<file path="config.mk">
export PLATFORM = ihp-sg13g2
export DESIGN_NAME = pq_sort_client
export DESIGN_NICKNAME = d
export VERILOG_FILES = /design/src/rtl/pq_pkg.sv /design/src/rtl/pq_sort_client.sv
export SDC_FILE = /design/constraint.sdc
export NUM_CORES = 1
export LEC_CHECK = 0
export BUFFER_PORTS_ARGS = -buffer_cell sg13g2_buf_2
export CAP_MARGIN = 20
export CORE_MARGIN = 22
export CORE_UTILIZATION = 30
export CTS_CLUSTER_DIAMETER = 80
export DETAILED_ROUTE_END_ITERATION = 16
export GPL_TIMING_DRIVEN = 0
export PLACE_DENSITY = 0.82
export SYNTH_ARGS = -nofsm -noshare
export SYNTH_HDL_FRONTEND = slang
export SYNTH_SLANG_ARGS = --single-unit
</file>
<file path="constraint.sdc">
create_clock -name clk -period 1.4 [get_ports clk]
set_clock_uncertainty 0.2 [all_clocks]
set_input_delay 0.28 -clock clk [delete_from_list [all_inputs] [get_ports clk]]
set_output_delay 0.28 -clock clk [all_outputs]
set_load 0.01 [all_outputs]
</file>
<file path="src/rtl/pq_pkg.sv">
// Shared types for priority-queue devices and their clients.
// A key of all ones (KEYINF) marks an empty slot and is never stored.
package pq_pkg;

  localparam int KEY_W       = 16;
  localparam int VAL_W       = 16;
  localparam int PQ_CAPACITY = 8;

  typedef struct packed {
    logic [KEY_W-1:0] key;
    logic [VAL_W-1:0] val;
  } kv_t;

  localparam logic [KEY_W-1:0] KEYINF = '1;
  localparam logic [VAL_W-1:0] VAL0   = '0;

endpackage

</file>
<file path="src/rtl/pq_sort_client.sv">
// Batch sorter built on any pq_if priority queue.
// LOAD pushes a valid/ready input stream into the PQ until in_last or PQ full,
// DRAIN pops the PQ head straight onto a valid/ready output stream (min key first),
// DONE emits a one-cycle batch_done pulse before accepting the next batch.
// enq and deq are never issued together, so the PQ replace path is never exercised.
module pq_sort_client
  import pq_pkg::*;
#(
  parameter int CNT_W = $clog2(PQ_CAPACITY + 1)
) (
  input  logic clk,
  input  logic rst,
  // producer side
  input  logic in_valid,
  output logic in_ready,
  input  kv_t  in_kv,
  input  logic in_last,
  // consumer side
  output logic out_valid,
  input  logic out_ready,
  output kv_t  out_kv,
  output logic out_last,
  // status pulses
  output logic batch_done,
  output logic overflow,
  output logic drop_err,
  // PQ device side
  output logic pq_enq,
  output logic pq_deq,
  output kv_t  pq_kvi,
  input  kv_t  pq_kvo,
  input  logic pq_full,
  input  logic pq_empty,
  input  logic pq_busy
);

  typedef enum logic [1:0] {
    S_LOAD,
    S_DRAIN,
    S_DONE
  } state_e;

  state_e             state_q, state_d;
  logic   [CNT_W-1:0] cnt_q, cnt_d;

  // Handshake outputs and next state; everything is a direct function of the
  // current state and the PQ flags so the output path has zero latency.
  always_comb begin
    // NOTE: every output gets a default before the case so no path leaves one unassigned (no latches).
    state_d    = state_q;
    cnt_d      = cnt_q;
    in_ready   = 1'b0;
    out_valid  = 1'b0;
    out_last   = 1'b0;
    out_kv     = pq_kvo;
    batch_done = 1'b0;
    overflow   = 1'b0;
    drop_err   = 1'b0;
    pq_enq     = 1'b0;
    pq_deq     = 1'b0;
    pq_kvi     = '{key: KEYINF, val: VAL0};

    if (!rst) begin
      unique case (state_q)
        S_LOAD: begin
          in_ready = !pq_full && !pq_busy;
          if (in_valid && in_ready) begin
            if (in_kv.key == KEYINF) begin
              // An infinite key would read as an empty slot inside the PQ.
              drop_err = 1'b1;
            end else begin
              pq_enq = 1'b1;
              pq_kvi = in_kv;
              cnt_d  = cnt_q + CNT_W'(1);
            end
            if (in_last) begin
              state_d = (cnt_d == '0) ? S_DONE : S_DRAIN;
            end
          end else if (pq_full && (cnt_q != '0)) begin
            // PQ filled before the producer closed the batch: sort what we have.
            overflow = 1'b1;
            state_d  = S_DRAIN;
          end
        end

        S_DRAIN: begin
          // A PQ that reports empty while items are still owed is a fault; hold.
          out_valid = !pq_empty && !pq_busy && (cnt_q != '0);
          out_last  = out_valid && (cnt_q == CNT_W'(1));
          pq_deq    = out_valid && out_ready;
          if (pq_deq) begin
            cnt_d = cnt_q - CNT_W'(1);
            if (cnt_q == CNT_W'(1)) begin
              state_d = S_DONE;
            end
          end
        end

        S_DONE: begin
          batch_done = 1'b1;
          state_d    = S_LOAD;
        end

        default: state_d = S_LOAD;
      endcase
    end
  end

  // State and occupancy registers; the PQ is cleared by the same reset.
  always_ff @(posedge clk) begin
    // NOTE: sequential state uses <= so every register samples pre-edge values.
    if (rst) begin
      state_q <= S_LOAD;
      cnt_q   <= '0;
    end else begin
      state_q <= state_d;
      cnt_q   <= cnt_d;
    end
  end

  // Protocol guarantees towards the PQ device.
  a_no_replace : assert property (@(posedge clk) disable iff (rst) !(pq_enq && pq_deq));
  a_busy_idle  : assert property (@(posedge clk) disable iff (rst) pq_busy |-> !(pq_enq || pq_deq));

endmodule
</file>
<file path="ihp-sg13g2_excerpts/config.mk">
# Excerpt of ihp-sg13g2/config.mk
# The design's config.mk overrides what is set with ?=.
export DONT_USE_CELLS += \
sg13g2_lgcp_1 \
sg13g2_sighold \
sg13g2_slgcp_1 \
sg13g2_dfrbp_2
export CORE_MARGIN ?= 17.5
export PLACE_DENSITY ?= 0.65
export MIN_ROUTING_LAYER    ?= Metal2
export MAX_ROUTING_LAYER    ?= Metal5
</file>
<file path="ihp-sg13g2_excerpts/tech.lef">
# Excerpt of ihp-sg13g2/lef/sg13g2_tech.lef
LAYER Metal2
  TYPE ROUTING ;
  DIRECTION VERTICAL ;
  PITCH 0.48 ;
  WIDTH 0.20 ;
END Metal2
LAYER Metal3
  TYPE ROUTING ;
  DIRECTION HORIZONTAL ;
  PITCH 0.42 ;
  WIDTH 0.20 ;
END Metal3
LAYER Metal4
  TYPE ROUTING ;
  DIRECTION VERTICAL ;
  PITCH 0.48 ;
  WIDTH 0.20 ;
END Metal4
LAYER Metal5
  TYPE ROUTING ;
  DIRECTION HORIZONTAL ;
  PITCH 0.42 ;
  WIDTH 0.20 ;
END Metal5
# Excerpt of ihp-sg13g2/lef/sg13g2_stdcell.lef
SITE CoreSite
  CLASS CORE ;
  SIZE 0.48 BY 3.78 ;
END CoreSite
</file>
<file path="ihp-sg13g2_excerpts/setRC.tcl">
# Excerpt of ihp-sg13g2/setRC.tcl
# Resistance in kohm and capacitance in pF, per um of wire. Final timing uses extracted values instead.
set_layer_rc -layer Metal2 -resistance 2.53519E-03 -capacitance 1.69121E-04
set_layer_rc -layer Metal3 -resistance 1.54329E-03 -capacitance 1.82832E-04
set_layer_rc -layer Metal4 -resistance 6.31424E-04 -capacitance 1.66454E-04
set_layer_rc -layer Metal5 -resistance 6.84051E-04 -capacitance 8.57431E-05
set_wire_rc -signal -resistance 2.07259E-03 -capacitance 1.73072E-04
set_wire_rc -clock -resistance 2.48603E-03 -capacitance 1.44812E-04
</file>
<file path="ihp-sg13g2_excerpts/cells.lib">
/* Parts of the Liberty data used for synthesis and timing (excerpt, values as in the source). It
   holds, for a selection of cell families, the type with the most total area after synthesis. Some
   cells of the worst setup path after layout are included. Delay tables are given for some arcs of
   that path, cut to the rows and columns near its slews and loads. Further tables are examples,
   with their first few index points only. Everything else is left out. */
/* ihp-sg13g2/lib/sg13g2_stdcell_typ_1p20V_25C.lib */
library (sg13g2_stdcell_typ_1p20V_25C) {
  delay_model : table_lookup;
  capacitive_load_unit (1,pf);
  leakage_power_unit : "1pW";
  time_unit : "1ns";
  voltage_unit : "1V";
  nom_temperature : 25;
  nom_voltage : 1.2;
  operating_conditions (sg13g2_stdcell_typ_1p20V_25C) {
    process : 1;
    temperature : 25;
    voltage : 1.2;
  }
  power_lut_template (POWER_7x7ds1) {
    variable_1 : input_transition_time;
    variable_2 : total_output_net_capacitance;
  }
  lu_table_template (TIMING_DELAY_7x7ds1) {
    variable_1 : input_net_transition;
    variable_2 : total_output_net_capacitance;
  }
  power_lut_template (passive_POWER_7x1ds1) {
    variable_1 : input_transition_time;
  }
  cell (sg13g2_and2_1) {
    area : 9.072;
    cell_leakage_power : 137.61;
    pin (X) {
      direction : "output";
      function : "(A*B)";
    }
    pin (A) {
      direction : "input";
      capacitance : 0.00254256;
    }
    pin (B) {
      direction : "input";
      capacitance : 0.00253612;
    }
  }
  cell (sg13g2_buf_1) {
    area : 7.2576;
    cell_leakage_power : 110.317;
    pin (X) {
      direction : "output";
      function : "A";
      timing () {
        related_pin : "A";
        timing_sense : positive_unate;
        timing_type : combinational;
        cell_fall (TIMING_DELAY_7x7ds1) {
          index_1 ("0.0186, 0.0966, 0.174");
          index_2 ("0.001, 0.0234");
          values ( \
            "0.0526983, 0.107891", \
            "0.0854813, 0.142136", \
            "0.105421, 0.163464" \
          );
        }
      }
      internal_power () {
        related_pin : "A";
        rise_power (POWER_7x7ds1) {
          index_1 ("0.0186, 0.0966, 0.174");
          index_2 ("0.001, 0.0234, 0.039");
          values ( \
            "0.00571442, 0.00612442, 0.00611389", \
            "0.00544305, 0.00577911, 0.00585591", \
            "0.00548104, 0.00572757, 0.00573619" \
          );
        }
      }
    }
    pin (A) {
      direction : "input";
      capacitance : 0.00226339;
    }
  }
  cell (sg13g2_buf_2) {
    area : 9.072;
    pin (X) {
      direction : "output";
      function : "A";
      timing () {
        related_pin : "A";
        timing_sense : positive_unate;
        timing_type : combinational;
        cell_rise (TIMING_DELAY_7x7ds1) {
          index_1 ("0.0186, 0.0966, 0.174, 0.3294");
          index_2 ("0.001, 0.0468");
          values ( \
            "0.0560683, 0.126202", \
            "0.0935084, 0.164723", \
            "0.117733, 0.190429", \
            "0.152792, 0.229717" \
          );
        }
      }
    }
    pin (A) {
      direction : "input";
      capacitance : 0.00261926;
    }
  }
  cell (sg13g2_buf_8) {
    area : 23.5872;
    pin (X) {
      direction : "output";
      function : "A";
      timing () {
        related_pin : "A";
        timing_sense : positive_unate;
        timing_type : combinational;
        cell_fall (TIMING_DELAY_7x7ds1) {
          index_1 ("0.0186, 0.0966");
          index_2 ("0.001, 0.1872, 0.312");
          values ( \
            "0.0630408, 0.128584, 0.164302", \
            "0.100198, 0.166951, 0.202729" \
          );
        }
      }
    }
    pin (A) {
      direction : "input";
      capacitance : 0.00856578;
    }
  }
  cell (sg13g2_dfrbpq_1) {
    area : 48.9888;
    cell_leakage_power : 510.516;
    pin (Q) {
      direction : "output";
      function : "IQ";
    }
    pin (CLK) {
      direction : "input";
      capacitance : 0.00276968;
      internal_power () {
        rise_power (passive_POWER_7x1ds1) {
          index_1 ("0.0186, 0.0966");
          values ( \
            "0.0110468, 0.0106605" \
          );
        }
      }
    }
    pin (D) {
      direction : "input";
      capacitance : 0.00141962;
    }
    pin (RESET_B) {
      direction : "input";
      capacitance : 0.00508666;
    }
    ff (IQ,IQN) {
      clear : "RESET_B'";
      clocked_on : "CLK";
      next_state : "D";
    }
  }
  cell (sg13g2_nand4_1) {
    area : 10.8864;
    cell_leakage_power : 91.5718;
    pin (Y) {
      direction : "output";
      function : "!(A*B*C*D)";
      timing () {
        related_pin : "D";
        timing_sense : negative_unate;
        timing_type : combinational;
        cell_fall (TIMING_DELAY_7x7ds1) {
          index_1 ("0.0186, 0.0966, 0.174");
          index_2 ("0.001, 0.0234, 0.039");
          values ( \
            "0.0829563, 0.26089, 0.383439", \
            "0.108794, 0.289985, 0.412895", \
            "0.1265, 0.313436, 0.436884" \
          );
        }
      }
    }
    pin (A) {
      direction : "input";
      capacitance : 0.00287103;
    }
    pin (B) {
      direction : "input";
      capacitance : 0.00301034;
    }
    pin (C) {
      direction : "input";
      capacitance : 0.00302907;
    }
    pin (D) {
      direction : "input";
      capacitance : 0.00299934;
    }
  }
  cell (sg13g2_nor4_2) {
    area : 21.7728;
    pin (Y) {
      direction : "output";
      function : "!(A+B+C+D)";
      timing () {
        related_pin : "C";
        timing_sense : negative_unate;
        timing_type : combinational;
        cell_rise (TIMING_DELAY_7x7ds1) {
          index_1 ("0.174, 0.3294");
          index_2 ("0.001, 0.0468");
          values ( \
            "0.13108, 0.416917", \
            "0.153907, 0.466131" \
          );
        }
      }
    }
    pin (A) {
      direction : "input";
      capacitance : 0.00575888;
    }
    pin (B) {
      direction : "input";
      capacitance : 0.00571716;
    }
    pin (C) {
      direction : "input";
      capacitance : 0.00567206;
    }
    pin (D) {
      direction : "input";
      capacitance : 0.00553397;
    }
  }
  cell (sg13g2_or2_1) {
    area : 9.072;
    cell_leakage_power : 114.895;
    pin (X) {
      direction : "output";
      function : "(A+B)";
    }
    pin (A) {
      direction : "input";
      capacitance : 0.00246875;
    }
    pin (B) {
      direction : "input";
      capacitance : 0.00229712;
    }
  }
}
</file>
; Word level (Yosys, flattened, before mapping)
; Cells that the tools add are included.
[classes]
add_sub_neg = 2
multipliers = 0
n_div = 0
n_lt_le_gt_ge = 0
eq_ne = 9
shift = 0
muxes = 40
bitwise_logic = 0
reduce_logical = 16
[op_table]
columns = operator, n
row1 = 2-to-1 mux 32 bit, 4
row2 = 2-to-1 mux 4 bit, 6
row3 = 2-to-1 mux 1 bit, 22
row4 = == test 16 bit (second input constant), 1
row5 = 2-to-1 mux 2 bit, 6
row6 = case mux 4 bit (2 select lines), 1
row7 = logical AND 1 bit, 7
row8 = inequality test 2 bit (second input constant), 3
row9 = inequality test 3 bit (second input constant), 2
row10 = adder 4 x 1 -> 4 bit (second input constant), 1
row11 = == test 4 x 1 -> 1 bit (second input constant), 1
row12 = zero test 4 bit, 1
row13 = case mux 2 bit (2 select lines), 1
row14 = AND reduction 4 bit, 1
row15 = nonzero test 4 bit, 1
row16 = subtractor 4 x 1 -> 4 bit (second input constant), 1
row17 = zero test 1 bit, 3
row18 = AND reduction 3 bit, 1
row19 = == test 2 x 1 -> 1 bit (second input constant), 1
row20 = == test 2 bit (second input constant), 1
row21 = zero test 2 bit, 1
row22 = nonzero test 2 bit, 1
[word_totals]
regBits = 6
latchBits = 0
mem_bits_rw = 0
rom_bits = 0
out_inout_bits = 72
elab_cells = 69
mem_count = 0

; Depth between registers and ports, before layout
[logic_depth]
ltp_word = 11
depth_mapped = 7
ltp_nobuf = 5

; Worst setup path after synthesis
; Ideal clock, no wire load.
[synth_path]
path_type = input to output
start = in rst
end = out pq_kvi[10] (netlist name)
t_arrival_ns = 1.057
required_ns = 0.920
setup_slack_ns = -0.137
stages = 7
path_buffers = 3
path_cell_list = buf_8 -> nor3_1 -> nand3_1 -> buf_4 -> nor2_2 -> buf_2 -> and2_1
[synth_rtl]
columns = item, line_no
row1 = "start, declared", pq_sort_client.sv:12  ; input logic rst,
row2 = "end, declared", pq_sort_client.sv:30  ; output kv_t pq_kvi,

; Worst setup path in the final report
[layout_path]
start = in in_kv[18] (netlist name)
end = out pq_enq
[layout_via]
elab_chain_cells = 5
[layout_lines]
columns = item, line_no
row1 = "start, declared", pq_sort_client.sv:16  ; input kv_t in_kv,
row2 = == test 16 bit, pq_sort_client.sv:68  ; if (in_kv.key == KEYINF) begin
row3 = 2-to-1 mux 1 bit, pq_sort_client.sv:68
row4 = 2-to-1 mux 1 bit, pq_sort_client.sv:67  ; if (in_valid && in_ready) begin
row5 = 2-to-1 mux 1 bit, pq_sort_client.sv:64  ; unique case (state_q)
row6 = 2-to-1 mux 1 bit, pq_sort_client.sv:63  ; if (!rst) begin
row7 = "end, declared", pq_sort_client.sv:28  ; output logic pq_enq,
; No other way between the ends.

; Cells and area after synthesis, for the excerpt's cell types
[synth_cell_usage]
columns = cell, n, total_area_um2
row1 = dfrbpq_1, 6, 293.9
row2 = buf_1, 34, 246.8
row3 = and2_1, 19, 172.4
row4 = or2_1, 15, 136.1
row5 = nand4_1, 8, 87.1
row6 = buf_8, 1, 23.6
row7 = buf_2, 1, 9.1
row8 = types not in the excerpt (22), 63, 622.3
row9 = all cells, 147, 1591.2

; Cell delays on the worst setup path of the routed design
; With extracted wires. A load is pins plus wire; the timer also models wire resistance, so a delay can differ from the table's value at that load.
[layout_launch]
path_type = input to output
port_arrival_ns = 0.2800
[layout_path_arcs]
columns = cell, arc, edge_in_out, input_wire_delay_ns, in_slew_ns, load_pF, cell_delay_ns
row1 = buf_2, A->X, rise->rise, 0.0001, 0.0002, 0.0126, 0.0649
row2 = nand4_1, D->Y, rise->fall, 0.0002, 0.0356, 0.0163, 0.2104
row3 = nor4_2, C->Y, fall->rise, 0.0002, 0.2054, 0.0140, 0.2181
row4 = buf_2, A->X, rise->rise, 0.0004, 0.1866, 0.0117, 0.1376
row5 = nor2_2, A->Y, rise->fall, 0.0003, 0.0412, 0.0150, 0.0507
row6 = buf_8, A->X, fall->fall, 0.0002, 0.0369, 0.0275, 0.0810
row7 = buf_16, A->X, fall->fall, 0.0003, 0.0258, 0.0260, 0.0710
row8 = buf_1, A->X, fall->fall, 0.0001, 0.0210, 0.0134, 0.0840
row9 = buf_8, A->X, fall->fall, 0.0002, 0.0498, 0.0188, 0.0841
[layout_capture]
t_arrival_ns = 1.2842
required_ns = 0.9200
setup_slack_ns = -0.3642

==> impl_results.md <==
- CP endpoint kind: output pin
- Psw: between 0.2 and 0.3 mW
- DRC viols: 0
- Latest clock arrival within the worst-skew pair: approximately 0.16 ns
- Clk sinks: 6
- Max Cap Viol: 0
- Relative slew slack: between 90% and 100%
- Mapped Avg Cell Area: approximately 11 sq um
- Worst setup startpoint: in_kv[18]
- Vias per cell: between 5 and 6
- Fmax: around 570 MHz
- Combinational power share: 52.4%
- Final Cycle Share: 126.0%
- Worst slew pin tran: roughly 0.2 ns
- Setup_tns: -9.108 ns
- Max Slew Vio Count: 0
- Synth area leaders: dfrbpq_1, buf_1, and2_1
- Critical path cell sequence: buf_2, nand4_1, nor4_2, buf_2, nor2_2, buf_8, buf_16, buf_1, buf_8
- Setup ws final: -0.3642 ns
- Largest net degree at the start of global routing: 9
- Min-delay src: rst
- Critical Path Source Type: primary input
- Clock slew at reported path FFs: about 0.030 ns
- Drt first pass iters: 4
- Worst path arrival time: ~1.3 ns
- Sequential share of power: between 30% and 40%
- Mapped cell area: 1591 sq um
- Post-CTS Hold Buffers: 0
- CTS Buf Count: 3
- Layout area overhead: 121.6%
- Routed wire length per instance: between 20 and 30 um
- CTS tree: done
- Hpwl dp: ~6300 um
- Tapcell Cnt: 0
- Clock root buffer: buf_4
- Initial DRC count: between 70 and 80
- Synth top area share: 18.47%
- Final Util: just under 70%
- Gpl congestion: ~0.62
- Ys flop type: dfrbpq_1
- Die Ht: around 120 um
- Final setup vio count: between 40 and 50
- Routed Antenna Nets: 0
- Ant. Diodes: 0
- Hold Crit Class: primary input to flop
- RSZ-0062 raised after global routing: true
- Tot GR Track Use: between 7 and 8%
- Via count: ~1500
- Distinct cells, synth: 29
- IO buf count: 110
- Nets@finish: 376
- I/O pin cnt: roughly 140
- Core ar.: between 5000 and 6000 sq um
- Flops & latches, synth: 6
- YS warnings: 1
- Antenna violations before repair: 0
- Hold Fails Final Rpt: 0
- WP buf/inv: 6
- First-pass GRT wire length: around 11000 um
- Synth area leader: dfrbpq_1
- Mapped Cells: about 150
- Status: finished, violations left
- Fillcell total: 260
- Setup CP Type: primary input to output pin
- Crit-path max cell delay: 0.22 ns
- Crit path max fanout: 8
- Switching part of the total: a little under a third
- CP max-delay cell: nor4_2
- Die ar.: approximately 14000 sq um
- Total design power: about 0.85 mW
- Register area share after synthesis: 18.47%
- Max-fanout violation count: 0
- Power density over cell area: 240.7 nW/um^2
- Largest delay contributor family on the critical path: buffers and inverters
- Layout cell share with drive strength beyond 1: around half
- CTS H-tree lvls: 1
- Req. time, crit path: between 0.9 and 1 ns
- Clock Tree Buf Depth: 2
- Clock group share of total power: between 10% and 20%
- Pleak: 143.7 nW
- GRT overflow: 0
- Post-Route WL: between 8000 and 9000 um
- Failing checks: setup timing
- Max IR drop VDD: about 0.0021 V
- Worst r2r src: cnt_q[3]$_SDFFE_PP0P_
- Num rows: 19
- Final min period: ~1.8 ns
- Die X: roughly 120 um
- Worst hold slack: 0.1159 ns
- Vias in the first global route: between 1000 and 1500
- Pint: between 0.5 and 0.6 mW
- Initial core utilization: 30.57%
- Pre-CTS setup slack: -0.5592 ns
power by group through the flow:
stage          Combinational (mW)  Clock (mW)  Sequential [mW]
6_report                    0.444       0.120            0.285
5_1_grt                     0.474       0.126            0.287
4_1_cts                     0.406       0.121            0.282
3_5_place_dp                0.302           0            0.291
3_3_place_gp                0.291           0            0.290
2_1_floorplan               0.175           0            0.284
placed cells by master, fill, tap and decap left out, types with 2 or more instances in the layout:
cell / instances
or3_1: 2
buf_2: 107
inv_1: 2
nand4_1: 8
a21oi_1: 2
nor2_1: 8
or2_1: 15
and2_1: 18
buf_16: 7
o21ai_1: 6
buf_8: 18
and3_1: 3
nand2_1: 5
nor3_1: 4
nor2_2: 4
buf_4: 5
buf_1: 52
nor2b_1: 2
mux2_1: 2
a22oi_1: 2
tiehi: 6
a21oi_2: 3
nand3_1: 4
or4_1: 2
dfrbpq_2: 5
worst paths after layout:
path | end | slack, ns | depth (start not counted)
worst max-delay path | pq_enq | -0.36 | 9
worst min-delay path | state_q[1]$_SDFFE_PP0P_ | 0.12 | 3
worst max register to register | cnt_q[0]$_SDFFE_PP0P_ | 0 | 7
worst min register to register | cnt_q[3]$_SDFFE_PP0P_ | 0.14 | 2
synth_stat cells, drive strengths merged (3+ instances only):
| cell | number |
|---|---|
| a21oi | 5 |
| and2 | 19 |
| and3 | 3 |
| buf | 39 |
| dfrbpq | 6 |
| nand2 | 5 |
| nand3 | 4 |
| nand4 | 8 |
| nor2 | 12 |
| nor3 | 5 |
| o21ai | 6 |
| or2 | 16 |
state kept, by name, indices dropped and copies added, names as in the netlist:
name and cells:
state_q 2, cnt_q 4
kinds of logic after synthesis:
kind of cell,after synthesis,synth area share [%]
other,1,0.4561
buffers and inverters,41,20.98
AO/OA/AOI/OAI,14,8.434
multiplexers,2,2.281
flip-flops,6,18.47
XOR/XNOR,1,0.9122
AND/OR/NAND/NOR,82,48.46
area by class of cell:
class	count	area, sq um	area share (%)
timing repair buffer	149	1742	49.41
tie	6	43.55	1.235
multi-input combinational	99	1005	28.51
buffer	37	377.4	10.71
sequential	6	303.0	8.595
clock buffer	3	43.55	1.235
inverter	2	10.89	0.3088
layer usage:
| metal | GRT usage, % | vias to the layer above | wire length [um] |
|---|---|---|---|
| Metal5 | 0 | - | 0 |
| Metal4 | 0.2087 | 0 | 463 |
| Metal3 | 11.31 | 63 | 3350 |
| Metal2 | 20.56 | 696 | 4930 |
| Metal1 | - | 775 | - |
timing repair:
action / in CTS / in global routing
endpoints found under the hold margin: 0 / 0
resized for setup: 45 / 29
setup buffers: 39 / 10
setup endpoints to repair: 41 / 44
pin swaps: 27 / 18
worst min-delay path, stage by stage:
cell	delay [ns]
buf_16	0.05
nor2_1	0.03
and4_1	0.08
stage by stage:
step                      instances  cell area, sq um
final                           302              3525
after CTS                       305              3371
after detailed placement        268              2723
after global placement          262              2680
after floorplan                 152              1682
after global routing            302              3525
No activity file was read; power rests on OpenSTA's default activity.
